**src/rtl/ws2812b_pkg.sv**
```systemverilog
// Shared definitions for the WS2812B frame controller: FSM state encoding,
// default timing constants and the 24-bit GRB colour type.
package ws2812b_pkg;

    typedef enum logic [2:0] {
        ST_IDLE  = 3'd0,
        ST_LOAD  = 3'd1,
        ST_SEND  = 3'd2,
        ST_DRAIN = 3'd3,
        ST_LATCH = 3'd4
    } state_t;

    // Colour word: [23:16]=G, [15:8]=R, [7:0]=B
    typedef logic [23:0] grb_t;

    localparam int T_RESET_DEF = 2600;
    localparam int T_WDOG_DEF  = 16;
    localparam int LOAD_CYCLES = 2;

endpackage

```
**src/rtl/ws2812b_scale.sv**
```systemverilog
// Brightness scaling of one GRB word: each channel becomes (c*(b+1))>>8,
// so brightness 8'hFF passes the colour through unchanged.
module ws2812b_scale
    import ws2812b_pkg::*;
(
    input  grb_t       grb_in,
    input  logic [7:0] brightness,
    output grb_t       grb_out
);

    function automatic logic [7:0] scale_ch(input logic [7:0] c, input logic [8:0] f);
        logic [16:0] p;
        p = {9'd0, c} * {8'd0, f};
        return 8'(p >> 8);
    endfunction

    logic [8:0] factor_s;

    // One multiplier per channel, sharing the brightness factor
    always_comb begin
        factor_s = {1'b0, brightness} + 9'd1;
        grb_out  = {scale_ch(grb_in[23:16], factor_s),
                    scale_ch(grb_in[15:8],  factor_s),
                    scale_ch(grb_in[7:0],   factor_s)};
    end

endmodule

```
**src/rtl/pixels_frame_ctrl.sv**
```systemverilog
// WS2812B frame controller: shadow pixel buffer, frame snapshot and
// serializer handshake (IDLE -> LOAD -> SEND -> DRAIN -> LATCH).
// Optional macro WS2812B_BRIGHTNESS_EN adds a brightness input that scales
// every written colour before it is stored.
module pixels_frame_ctrl
    import ws2812b_pkg::*;
#(
    parameter int   NUM_LEDS = 4,
    parameter int   T_RESET  = T_RESET_DEF,
    parameter int   T_WDOG   = T_WDOG_DEF,
    localparam int  ADDR_W   = (NUM_LEDS > 1) ? $clog2(NUM_LEDS) : 1
)(
    input  logic                  clock,
    input  logic                  reset_n,
    input  logic                  wr_en,
    input  logic [ADDR_W-1:0]     wr_addr,
    input  logic [23:0]           wr_grb,
`ifdef WS2812B_BRIGHTNESS_EN
    input  logic [7:0]            brightness,
`endif
    input  logic                  show,
    output logic                  show_ready,
    output logic                  done,
    output logic                  wdog_err,
    output logic                  ser_enable,
    output logic [NUM_LEDS*24-1:0] ser_pixels,
    input  logic                  ser_busy
);

    localparam int CNT_W = $clog2(T_RESET + T_WDOG + 2);
    localparam logic [ADDR_W:0] LED_LIMIT = (ADDR_W+1)'(NUM_LEDS);

    state_t                 state_r, state_next_s;
    logic [CNT_W-1:0]       cnt_r, cnt_next_s;
    logic                   wdog_set_s;
    logic                   show_accept_s;
    logic                   addr_ok_s;
    grb_t                   wr_data_s;
    grb_t                   shadow_r [NUM_LEDS];
    logic [NUM_LEDS*24-1:0] frame_s;
    logic                   show_ready_r, done_r, wdog_err_r, ser_enable_r;
    logic [NUM_LEDS*24-1:0] ser_pixels_r;

`ifdef WS2812B_BRIGHTNESS_EN
    ws2812b_scale u_scale (
        .grb_in     (wr_grb),
        .brightness (brightness),
        .grb_out    (wr_data_s)
    );
`else
    assign wr_data_s = wr_grb;
`endif

    assign addr_ok_s     = ({1'b0, wr_addr} < LED_LIMIT);
    assign show_accept_s = show && (state_r == ST_IDLE);

    // Shadow buffer accepts in-range writes in every state
    always_ff @(posedge clock or negedge reset_n) begin
        if (!reset_n) begin
            for (int i = 0; i < NUM_LEDS; i++) shadow_r[i] <= '0;
        end else if (wr_en && addr_ok_s) begin
            shadow_r[wr_addr] <= wr_data_s;
        end else begin
            for (int i = 0; i < NUM_LEDS; i++) shadow_r[i] <= shadow_r[i];
        end
    end

    // Flatten the shadow buffer with pixel 0 in the MSBs
    always_comb begin
        frame_s = '0;
        for (int i = 0; i < NUM_LEDS; i++) begin
            frame_s[(NUM_LEDS-i)*24-1 -: 24] = shadow_r[i];
        end
    end

    // Next-state and cycle counter for the frame sequence
    always_comb begin
        state_next_s = state_r;
        cnt_next_s   = cnt_r;
        wdog_set_s   = 1'b0;
        case (state_r)
            ST_IDLE: begin
                if (show) begin
                    state_next_s = ST_LOAD;
                    cnt_next_s   = '0;
                end else begin
                    cnt_next_s   = '0;
                end
            end
            ST_LOAD: begin
                if (cnt_r == CNT_W'(LOAD_CYCLES - 1)) begin
                    state_next_s = ST_SEND;
                    cnt_next_s   = '0;
                end else begin
                    cnt_next_s   = cnt_r + CNT_W'(1);
                end
            end
            ST_SEND: begin
                if (ser_busy) begin
                    state_next_s = ST_DRAIN;
                    cnt_next_s   = '0;
                end else if (cnt_r == CNT_W'(T_WDOG - 1)) begin
                    state_next_s = ST_LATCH;
                    cnt_next_s   = '0;
                    wdog_set_s   = 1'b1;
                end else begin
                    cnt_next_s   = cnt_r + CNT_W'(1);
                end
            end
            ST_DRAIN: begin
                if (!ser_busy) begin
                    state_next_s = ST_LATCH;
                    cnt_next_s   = '0;
                end else begin
                    cnt_next_s   = '0;
                end
            end
            ST_LATCH: begin
                if (cnt_r == CNT_W'(T_RESET - 1)) begin
                    state_next_s = ST_IDLE;
                    cnt_next_s   = '0;
                end else begin
                    cnt_next_s   = cnt_r + CNT_W'(1);
                end
            end
            default: begin
                state_next_s = ST_IDLE;
                cnt_next_s   = '0;
            end
        endcase
    end

    // State, counter and registered outputs decoded from the next state
    always_ff @(posedge clock or negedge reset_n) begin
        if (!reset_n) begin
            state_r      <= ST_IDLE;
            cnt_r        <= '0;
            show_ready_r <= 1'b1;
            done_r       <= 1'b0;
            ser_enable_r <= 1'b0;
            wdog_err_r   <= 1'b0;
            ser_pixels_r <= '0;
        end else begin
            state_r      <= state_next_s;
            cnt_r        <= cnt_next_s;
            show_ready_r <= (state_next_s == ST_IDLE);
            done_r       <= (state_r == ST_LATCH) && (state_next_s == ST_IDLE);
            ser_enable_r <= (state_next_s == ST_SEND) || (state_next_s == ST_DRAIN);
            if (show_accept_s) begin
                wdog_err_r   <= 1'b0;
                ser_pixels_r <= frame_s;
            end else if (wdog_set_s) begin
                wdog_err_r   <= 1'b1;
                ser_pixels_r <= ser_pixels_r;
            end else begin
                wdog_err_r   <= wdog_err_r;
                ser_pixels_r <= ser_pixels_r;
            end
        end
    end

    assign show_ready = show_ready_r;
    assign done       = done_r;
    assign wdog_err   = wdog_err_r;
    assign ser_enable = ser_enable_r;
    assign ser_pixels = ser_pixels_r;

endmodule

```
**config.mk**
```make
export PLATFORM = ihp-sg13g2
export DESIGN_NAME = pixels_frame_ctrl
export DESIGN_NICKNAME = d
export VERILOG_FILES = /design/src/rtl/ws2812b_pkg.sv /design/src/rtl/ws2812b_scale.sv /design/src/rtl/pixels_frame_ctrl.sv
export SDC_FILE = /design/constraint.sdc
export NUM_CORES = 1
export LEC_CHECK = 0
export ABC_AREA = 1
export BUFFER_PORTS_ARGS = -buffer_cell sg13g2_buf_2
export CAP_MARGIN = 20
export CORE_MARGIN = 20
export CORE_UTILIZATION = 50
export CTS_CLUSTER_SIZE = 7
export DETAILED_ROUTE_END_ITERATION = 8
export GPL_TIMING_DRIVEN = 0
export HOLD_SLACK_MARGIN = 0.03
export PLACE_DENSITY = 0.84
export SYNTH_ARGS = -nofsm -noshare
export SYNTH_HDL_FRONTEND = slang
export SYNTH_HIERARCHICAL = 1
export SYNTH_SLANG_ARGS = --single-unit
```
**constraint.sdc**
```tcl
create_clock -name clock -period 1.1 [get_ports clock]
set_input_delay 0.055 -clock clock [delete_from_list [all_inputs] [get_ports clock]]
set_output_delay 0.055 -clock clock [all_outputs]
set_load 0.03 [all_outputs]
```
==> results.md, run 1 <==
* Count leader, synth: dfrbpq_1
* Share of layout cells above drive strength 1 at between 20% and 30%
* Root cell of the clock tree: buf_8
* Maximum vdd drop at between 20 and 30 mV
* Wl on Metal2 at between 15 and 20 mm
* Layout area overhead at 29.5%
* Cells after synthesis at between 600 and 700
* Via count at about 5900
* Synth Area per Inst at 22.5 um2
* Power, Total at around 0.028 W
* FILL cells at approximately 1200
* Final Hold Fails at 0
* GRT overflow at 0
* Yosys top cell area share at 69.5%
* DRC Markers at 0
* Largest net degree at the start of global routing at 9
* Max frequency at about 860 MHz
* Vias per cell at around 6.3
* Die Y at roughly 210 um
* Total CTS buffers at 39
* Initial Utilization at a little over 50%
* Seq cells post-synth at 210
* Status: finished, violations left
* RD Place Congestion at roughly 0.53
* Commonest cells post-synth: dfrbpq_1, nand2_1, o21ai_1, mux2_1, inv_1
* Slew Viols, Final at 0
* Clk Latency, worst-skew pair at approximately 0.29 ns
* Drt pass-1 iters at 4
* Final instance area at roughly 19000 um2
* WHS at 0.0426 ns
* Tap Cells at 0
* Die area at ~45000 um2
* Worst Path Buf+Inv at 1
* Post-DP HPWL at 22.9 mm
* Rel. slew slack at 88.0%
* Routed length on Metal4 at roughly 920 um
* N_diodes at 0
* Vias in the first global route at between 6000 and 7000
* Warnings from Yosys at 3
* Max-fanout violation count at 0
* Wire length on Metal3 at 13.6 mm
* Setup crit start kind: flop
* Post-place setup slack at -0.618 ns
* Crit-path max cell delay at 0.19 ns
* Htree depth at 3
* PwrDens at roughly 1500 nW/um2
* Hold Path Class: input port to flop
* Critical path arrival at around 1.3 ns
* Final setup vio count at 4
* Fin crit period at between 1 and 1.5 ns
* Worst path slowest cell: dfrbpq_2
* Setup Skew at 0.00464 ns
* Top delay family on crit path: simple AND/OR/NAND/NOR gates
* Failing checks: negative setup slack
* Max cap viols at 0
* Main synth FF type: dfrbpq_1
* Final period util at 105%
* CTS tree: built
* CP required at about 1.2 ns
* Synth unique cells at 23
* DR WL/cell at ~34 um
* Buffers added on ports at 130
* Die width at roughly 210 um
* Mapped Area at ~15000 um2
* Post-Route WL at approximately 32 mm
* Site row count at 44
* Area contributors post-synth: dfrbpq_1, mux2_1, o21ai_1
* Initial antenna violation count at 0
* Clock net sink count at 210
* IO Count at around 130
* Post-synth top area cell: dfrbpq_1
* 1st-iter DRT viols at 290
* Setup crit end kind: flop
* Layout Nets at 968
* Global-route wire length before repair at approximately 47 mm
* Final setup margin at -0.0562 ns
* Final core occ at between 60% and 70%
* WS Path Type: flop to flop
* Core Region at between 20000 and 30000 um2
* Synthesized net count at 690
* Measured slew at the worst slew-check pin at around 0.30 ns
* RSZ-0062 raised after global routing: yes
* DP Area at around 16000 um2
* Total GRT Usage at 9.27%
* Clock slew at reported path FFs at around 0.02 ns
* CP Cell Sequence: nor2_2 > nand3_1 > nor2_2 > nand3_1 > nand2_2 > nand2b_1 > inv_1 > nand2_2 > nor3_2
* Maximum root-to-sink buffer count at 3
* ANT nets after route at 0
* Crit-path max FO at 3
* Post-synthesis sequential area ratio at a little over two thirds
* Reg2Reg Setup Slack at -0.06 ns
* P_leak at about 760 nW
worst reg2reg max path: cells and delay by family (launching register included):
kind / cells / stage delay, ns
and+or+nand+nor: 8 / 0.77
DFF: 1 / 0.19
buffers and inverters: 1 / 0.05
cell type report:
class	count	area (um2)	area share, %
buffer	32	415	2.17
clock buffer	41	1660	8.68
inverter	51	288	1.51
multi-input combinational	365	4060	21.2
sequential	210	10300	53.8
timing repair buffer	238	2430	12.7
state kept, by name, summed over array words and instances, names as in the netlist:
name,cells
frame_s,96
ser_pixels,96
cnt_r,12
state_r,3
done,1
show_ready,1
wdog_err,1
per-layer routing:
layer / vias up / part of all wire [%] / track usage (%)
Metal3: 109 / 42 / 14.4
Metal5: - / 0 / 0
Metal2: 2867 / 55 / 23.7
Metal4: 0 / 2.9 / 0
Metal1: 2933 / - / -
final timing paths:
kind,end,from,depth (start not counted)
max in group asynchronous,frame_s[91]$_DFFE_PN0P_,reset_n,6
worst min register to register,frame_s[63]$_DFFE_PN0P_,frame_s[63]$_DFFE_PN0P_,2
worst min-delay path,frame_s[44]$_DFFE_PN0P_,wr_grb[20],3
worst max register to register,done$_DFF_PN0_,cnt_r[6]$_DFF_PN0_,9
min in group asynchronous,ser_pixels[51]$_DFFE_PN0P_,reset_n,3
worst max-delay path,done$_DFF_PN0_,cnt_r[6]$_DFF_PN0_,9
kinds of logic after synthesis:
group	after synthesis	share of synthesized area [%]
flip-flops	210	69.5
AND/OR/NAND/NOR	168	8.93
AO/OA/AOI/OAI	100	6.16
multiplexers	96	11.8
buffers and inverters	84	3.52
XOR/XNOR	1	0.0981
layout by cell type (no fill, tap or decap):
master         instances
nor3_1                 9
inv_2                  3
nor3_2                 7
nor2b_1                3
buf_16                40
dfrbpq_1             202
inv_4                  1
nand3b_1               1
nor2b_2                1
inv_1                 47
nand3_1               10
buf_1                 90
buf_4                  6
buf_2                141
or2_1                  1
a21o_1                 1
nand2b_2               1
nor4_1                 2
o21ai_1               97
a21oi_1                2
buf_8                 17
dfrbpq_2               8
dlygate4sd3_1         17
nand2b_1               1
xnor2_1                1
nor2_1                16
nor2_2                 5
nand2_2                4
mux2_1                96
nand4_1                2
nand2_1              105
through the flow:
| step | setup TNS, ns | std cells |
|---|---|---|
| after detailed placement | -47.90 | 855 |
| final | -0.140 | 937 |
| after global placement | -346.49 | 789 |
| after floorplan | -0.298 | 659 |
| after CTS | -0.00849 | 920 |
| after global routing | -1.06 | 937 |
where the power goes:
group          switching (W)  internal, W
logic                0.00348      0.00310
clock network        0.00229      0.00481
registers           0.000781       0.0134
total                0.00655       0.0213
timing repair:
action	CTS	global route
hold buffers	16	1
endpoints found under the setup margin	97	103
endpoints found under the hold margin	52	1
setup buffers	9	16
gates resized for setup	39	55
pin swaps	6	11
Note: power is estimated with default switching activity, not from simulation.
==> run 2: changes to the inputs <==
==> constraint.sdc (replaced) <==
create_clock -name clock -period 1.1 [get_ports clock]
set_input_delay 0.055 -clock clock [delete_from_list [all_inputs] [get_ports clock]]
set_output_delay 0.055 -clock clock [all_outputs]
set_load 0.02 [all_outputs]
==> run 2 against run 1 <==
The flow now finishes without violations. Combinational power shrank 13%. First-iteration DRC count grew 7.9%. Clock-buffer cell count is the same. Total power shrank 3.2%. Critical path type unchanged. Largest power group unchanged. Highest routed layer unchanged.
==> results.md, run 2 (synthesis gave the netlist of run 1 again) <==
* PwrDens at 1420 nW/um2 (-2.2%)
* Vias in the first global route at 6108 (-1.0%)
* WS Path Type: flop to flop
* Buffers added on ports at 130 (unchanged)
* RSZ-0062 raised after global routing: yes
* Sequential share of power at 52.6% (+1.7 points)
* Maximum vdd drop at 14.0 mV (-48%)
* Final Non-Filler Cells at 932 (-0.53%)
* Post-place setup slack at -0.667 ns (-0.0489 ns)
* GRT overflow at 0 (unchanged)
* Final Hold Fails at 0 (unchanged)
* Sw frac at 21.9% (-1.6 points)
* Psw at 0.00590 W (-9.9%)
* Htree depth at 3 (unchanged)
* Metal4 usage at 0.197% (+0.20 points)
* Setup crit start kind: flop
* Status: finished clean
* FILL cells at 1219 (-1.3%)
* Clock slew at reported path FFs at 0.02 ns (about the same)
* Placed cells at 854 (-0.12%)
* Rel. slew slack at 88.2% (+0.13 points)
* Comb pwr share at 21.2% (-2.4 points)
* Vias per cell at 6.19 (-1.8%)
* Die width at 212 um (unchanged)
* Fin crit period at 1.10 ns (-0.0584 ns)
* Final setup margin at 0.00220 ns (+0.0584 ns)
* Site row count at 44 (unchanged)
* Setup crit end kind: flop
* IO Count at 131 (unchanged)
* Power, Total at 0.0270 W (-3.2%)
* Metal3 GRT Util at 14.5% (+0.099 points)
* Clock net sink count at 210 (unchanged)
* Initial antenna violation count at 0 (unchanged)
* Total CTS buffers at 39 (unchanged)
* CTS tree: built
* Metal2 usage at 23.3% (-0.38 points)
* Slew Viols, Final at 0 (unchanged)
* Via count at 5769 (-2.4%)
* Initial Utilization at 51.8% (unchanged)
* Maximum root-to-sink buffer count at 3 (unchanged)
* DR WL/cell at 33.7 um (-1.6%)
* Hold Path Class: input port to flop
* Die area at 45000 um2 (unchanged)
* Final setup vio count at 0 (-4)
* RD Place Congestion at 0.524 (-1.2%)
* Total GRT Usage at 9.25% (-0.011 points)
* P_leak at 773 nW (+1.4%)
* ANT nets after route at 0 (unchanged)
* Global-route wire length before repair at 46.7 mm (-0.15%)
* Drt pass-1 iters at 4 (unchanged)
* Max frequency at 911 MHz (+5.3%)
* Die Y at 212 um (unchanged)
* Crit-path max cell delay at 0.19 ns (about the same)
* Routed length on Metal4 at 940 um (+2.5%)
* Tap Cells at 0 (unchanged)
* Root cell of the clock tree: buf_8
* Most frequent cells in the layout: dfrbpq_1, buf_2, nand2_1
* Wl on Metal2 at 17.0 mm (-3.6%)
* Post-DP HPWL at 23.0 mm (+0.26%)
* Most frequent cell on the critical path: nor2_2
* Setup Skew at 0.00556 ns (+0.000916 ns)
* Crit-path max FO at 3 (unchanged)
* P_int at 0.0211 W (-1.1%)
* Commonest non-fill, non-tap cell in the layout: dfrbpq_1
* Post-Route WL at 31.4 mm (-2.1%)
* Core Region at 28600 um2 (unchanged)
* Clk Latency, worst-skew pair at 0.29 ns (about the same)
* DRC Markers at 0 (unchanged)
* CP required at 1.27 ns (+0.03 ns)
* Share of layout cells above drive strength 1 at 24.8% (-0.19 points)
* Max cap viols at 0 (unchanged)
* Final core occ at 66.4% (-0.67 points)
* 1st-iter DRT viols at 313 (+7.9%)
* Wire length on Metal3 at 13.5 mm (-0.41%)
* Global route hottest layer: Metal2
* Layout Nets at 963 (-0.52%)
* Power share of the clock group at 26.2% (+0.7 points)
* Final period util at 99.8% (-5.3 points)
* Layout area overhead at 28.2%
* N_diodes at 0 (unchanged)
* CP Cell Sequence: inv_1 > nand3_1 > nor2_2 > buf_1 > nand3_1 > buf_4 > nor2_2 > nor2_2 > nand2_2 > or2_1
* Worst path slowest cell: dfrbpq_1
* WHS at 0.0443 ns (+0.00167 ns)
* Max-fanout violation count at 0 (unchanged)
* Largest net degree at the start of global routing at 9 (unchanged)
* Measured slew at the worst slew-check pin at 0.297 ns (-0.00339 ns)
* Critical path arrival at 1.27 ns (-0.03 ns)
[run 2: changes by cell type in the layout (fill, tap and decap cells not counted), moves of 2 or more]
cell           delta
buf_1             +3
nor2_2            +3
buf_16            -6
dfrbpq_2          +3
buf_8             +2
buf_4             +2
buf_2             -8
dlygate4sd3_1     +2
dfrbpq_1          -3
nor2_1            -3
[run 2: cell type report]
class                      count  area, um2  share of cell area (%)
clock buffer                  41       1660                    8.77
multi-input combinational    365       4080                    21.5
timing repair buffer         234       2330                    12.3
inverter                      51        285                    1.50
sequential                   210      10300                    54.3
buffer                        31        303                    1.60
[run 2: repair_timing]
| action | in CTS | in global routing |
|---|---|---|
| hold buffers | 19 | 0 |
| setup buffers | 13 | 7 |
| pin swaps | 9 | 14 |
| setup endpoints to repair | 92 | 90 |
| hold endpoints to repair | 62 | 0 |
| resized for setup | 50 | 35 |
[run 2: path summary, 6_finish.rpt]
| check | endpoint | slack (ns) | startpoint | cells past startpoint |
|---|---|---|---|---|
| setup / recovery | show_ready$_DFF_PN1_ | 0.002 | cnt_r[5]$_DFF_PN0_ | 10 |
| hold / removal | frame_s[40]$_DFFE_PN0P_ | 0.04 | wr_grb[16] | 3 |
| setup reg to reg | show_ready$_DFF_PN1_ | 0.002 | cnt_r[5]$_DFF_PN0_ | 10 |
| hold reg to reg | frame_s[65]$_DFFE_PN0P_ | 0.29 | frame_s[65]$_DFFE_PN0P_ | 2 |
| max in group asynchronous | ser_pixels[48]$_DFFE_PN0P_ | 0.18 | reset_n | 5 |
| min in group asynchronous | ser_pixels[5]$_DFFE_PN0P_ | 0.27 | reset_n | 3 |
[run 2: critical path, delay by kind of cell, from the launching register on]
kind / cells / cell delay (ns)
DFF: 1 / 0.19
and+or+nand+nor: 7 / 0.51
buffers and inverters: 3 / 0.26
[run 2: power by group through the flow]
stage	combinational (W)	clock, W	sequential (W)
finish	0.00571	0.00708	0.0142
global placement	0.00489	0	0.0142
detailed placement	0.00514	0	0.0142
floorplan	0.00215	0	0.0149
global route	0.00612	0.00738	0.0143
CTS	0.00558	0.00712	0.0142
[run 2: through the flow]
step | cell area [um2] | setup TNS (ns)
2_1_floorplan | 14800 | -1.37
3_3_place_gp | 16000 | -346.67
3_5_place_dp | 16400 | -39.85
4_1_cts | 18800 | -0.0470
5_1_grt | 19000 | -0.383
6_report | 19000 | 0
[run 2: metal layers]
metal | up-vias | part of all wire, %
Metal5 | - | 0
Metal4 | 0 | 3.0
Metal3 | 108 | 43
Metal2 | 2743 | 54
Metal1 | 2918 | -
==> run 3: changes to the inputs <==
Settings changed: CORE_ASPECT_RATIO set to 0.5, RECOVER_POWER set to 25.
==> run 3 against run 2 <==
The flow now finishes with violations (negative setup slack). Setup slack lost 0.11 ns. First-iteration DRC count grew 77%. Non-clock buffer count grew 13. Combinational power grew 8.6%. Clock-buffer cell count is the same. Total power grew 3.2%. Global-route usage grew 0.70 points. Worst hold slack lost 0.0074 ns. Largest power group unchanged.
==> results.md, run 3 (synthesis gave the netlist of run 1 again) <==
* Status: finished, violations left
* Failing checks: negative setup slack
* Most frequent cells in the layout: dfrbpq_1, buf_1, buf_2
* Setup Skew at 0.00712 ns (+0.00156 ns)
* Slew Viols, Final at 0 (unchanged)
* Fin crit period at 1.21 ns (+0.111 ns)
* Share of layout cells above drive strength 1 at 22.3% (-2.5 points)
* Final setup vio count at 37 (+37)
* Setup crit start kind: flop
* Max cap viols at 0 (unchanged)
* Total GRT Usage at 9.96% (+0.70 points)
* Vias per cell at 7.26 (+17%)
* Crit-path max FO at 4 (+1)
* Max-fanout violation count at 0 (unchanged)
* Final instance area at 19100 um2 (+0.83%)
* Rel. slew slack at 86.7% (-1.5 points)
* Final core occ at 67.2% (+0.83 points)
* Wl on Metal2 at 21.9 mm (+29%)
* Maximum root-to-sink buffer count at 3 (unchanged)
* Global-route wire length before repair at 51.9 mm (+11%)
* Via count at 6856 (+19%)
* Die Y at 162 um (-24%)
* DRC Markers at 0 (unchanged)
* Site row count at 31 (-30%)
* Die area at 45800 um2 (+1.9%)
* FILL cells at 1046 (-14%)
* Clock net sink count at 210 (unchanged)
* 1st-iter DRT viols at 555 (+77%)
* Buffers added on ports at 130 (unchanged)
* Layout area overhead at 29.3%
* IO Count at 131 (unchanged)
* Max frequency at 828 MHz (-9.1%)
* DP Area at 16500 um2 (+0.13%)
* Initial Utilization at 52.0% (+0.22 points)
* PwrDens at 1450 nW/um2 (+2.4%)
* Die width at 283 um (+34%)
* Htree depth at 3 (unchanged)
* Setup crit end kind: flop
* Post-place setup slack at -0.631 ns (+0.0361 ns)
* Commonest non-fill, non-tap cell in the layout: dfrbpq_1
* WS Path Type: flop to flop
* Layout Nets at 976 (+1.3%)
* Maximum vdd drop at 24.9 mV (+78%)
* Crit-path max cell delay at 0.21 ns (+0.02 ns)
* Total CTS buffers at 39 (unchanged)
* Post-Route WL at 39.8 mm (+27%)
* Final Hold Fails at 0 (unchanged)
* Root cell of the clock tree: buf_8
* Hold Path Class: input port to flop
* ANT nets after route at 0 (unchanged)
* N_diodes at 0 (unchanged)
* Measured slew at the worst slew-check pin at 0.335 ns (+0.0375 ns)
* CP required at 1.27 ns (about the same)
* P_leak at 790 nW (+2.2%)
* Final period util at 110% (+10 points)
* Clock slew at reported path FFs at 0.02 ns (about the same)
* Largest net degree at the start of global routing at 9 (unchanged)
* Critical path arrival at 1.38 ns (+0.11 ns)
* Top routing layer used: Metal5
* Final setup margin at -0.108 ns (-0.111 ns)
* DR WL/cell at 42.1 um (+25%)
* Worst path slowest cell: dfrbpq_1
* CP Cell Sequence: inv_1 > nand2_1 > nor3_1 > nand3_1 > buf_1 > o21ai_1 > nand2b_1 > or2_1
* RSZ-0062 raised after global routing: yes
* Routed length on Metal4 at 3.76 mm (+300%)
* Tap Cells at 0 (unchanged)
* Vias in the first global route at 6435 (+5.4%)
* Clk Latency, worst-skew pair at 0.29 ns (about the same)
* Post-DP HPWL at 23.1 mm (+0.37%)
* Core Region at 28500 um2 (-0.42%)
* Initial antenna violation count at 0 (unchanged)
* Wire length on Metal3 at 14.0 mm (+3.7%)
* GRT overflow at 0 (unchanged)
* Setup TNS at -1.34 ns (-1.34 ns)
* Drt pass-1 iters at 5 (+1)
* RD Place Congestion at 0.474 (-9.5%)
* CTS tree: built
-- run 3: cell types whose count changed in the layout (fill, tap and decap cells not counted), sizes merged --
cell,delta
buf,+15
dlygate4sd3,-2
-- run 3: through the flow --
step	hold slack, ns	instances	total power (W)
after detailed placement	0.282	857	0.0194
after global routing	0.0290	945	0.0285
final	0.0369	945	0.0278
after CTS	0.0304	925	0.0270
after global placement	0.277	789	0.0192
after floorplan	0.152	659	0.0171
-- run 3: worst max-delay path, delay by kind of cell (launching register included) --
family | cells | cell delay, ns
simple gates | 5 | 0.59
buf+inv | 2 | 0.17
compound gates | 1 | 0.12
flops | 1 | 0.21
-- run 3: power by group --
| part | internal (W) | switching [W] |
|---|---|---|
| combinational | 0.00297 | 0.00323 |
| sequential | 0.0134 | 0.000958 |
| clock | 0.00482 | 0.00247 |
-- run 3: timing repair --
item                                   in CTS  in global routing
hold buffers                               17                  0
pin swaps                                   5                 15
resized for setup                          54                 41
endpoints found under the hold margin      41                  0
gates cloned                                0                  0
setup buffers                              11                 21
setup endpoints to repair                  87                 97
-- run 3: layer usage --
layer | GRT usage (%) | up-vias
Metal4 | 1.57 | 14
Metal2 | 27.4 | 3438
Metal3 | 12.8 | 462
Metal1 | - | 2942
Metal5 | 0 | -
-- run 3: worst paths after layout --
check	startpoint	end	slack, ns	cells past startpoint
max	cnt_r[4]$_DFF_PN0_	show_ready$_DFF_PN1_	-0.11	8
min	wr_grb[13]	frame_s[61]$_DFFE_PN0P_	0.04	3
max reg2reg	cnt_r[4]$_DFF_PN0_	show_ready$_DFF_PN1_	-0.11	8
min reg2reg	frame_s[94]$_DFFE_PN0P_	frame_s[94]$_DFFE_PN0P_	0.29	2
max in group asynchronous	reset_n	ser_pixels[83]$_DFFE_PN0P_	0.02	6
min in group asynchronous	reset_n	ser_pixels[94]$_DFFE_PN0P_	0.30	3
-- run 3: final cells by class --
| type | count | area, um2 | share of cell area (%) |
|---|---|---|---|
| inverter | 51 | 290 | 1.52 |
| multi-input combinational | 365 | 4060 | 21.2 |
| buffer | 32 | 385 | 2.01 |
| timing repair buffer | 246 | 2420 | 12.7 |
| clock buffer | 41 | 1660 | 8.70 |
| sequential | 210 | 10300 | 53.9 |
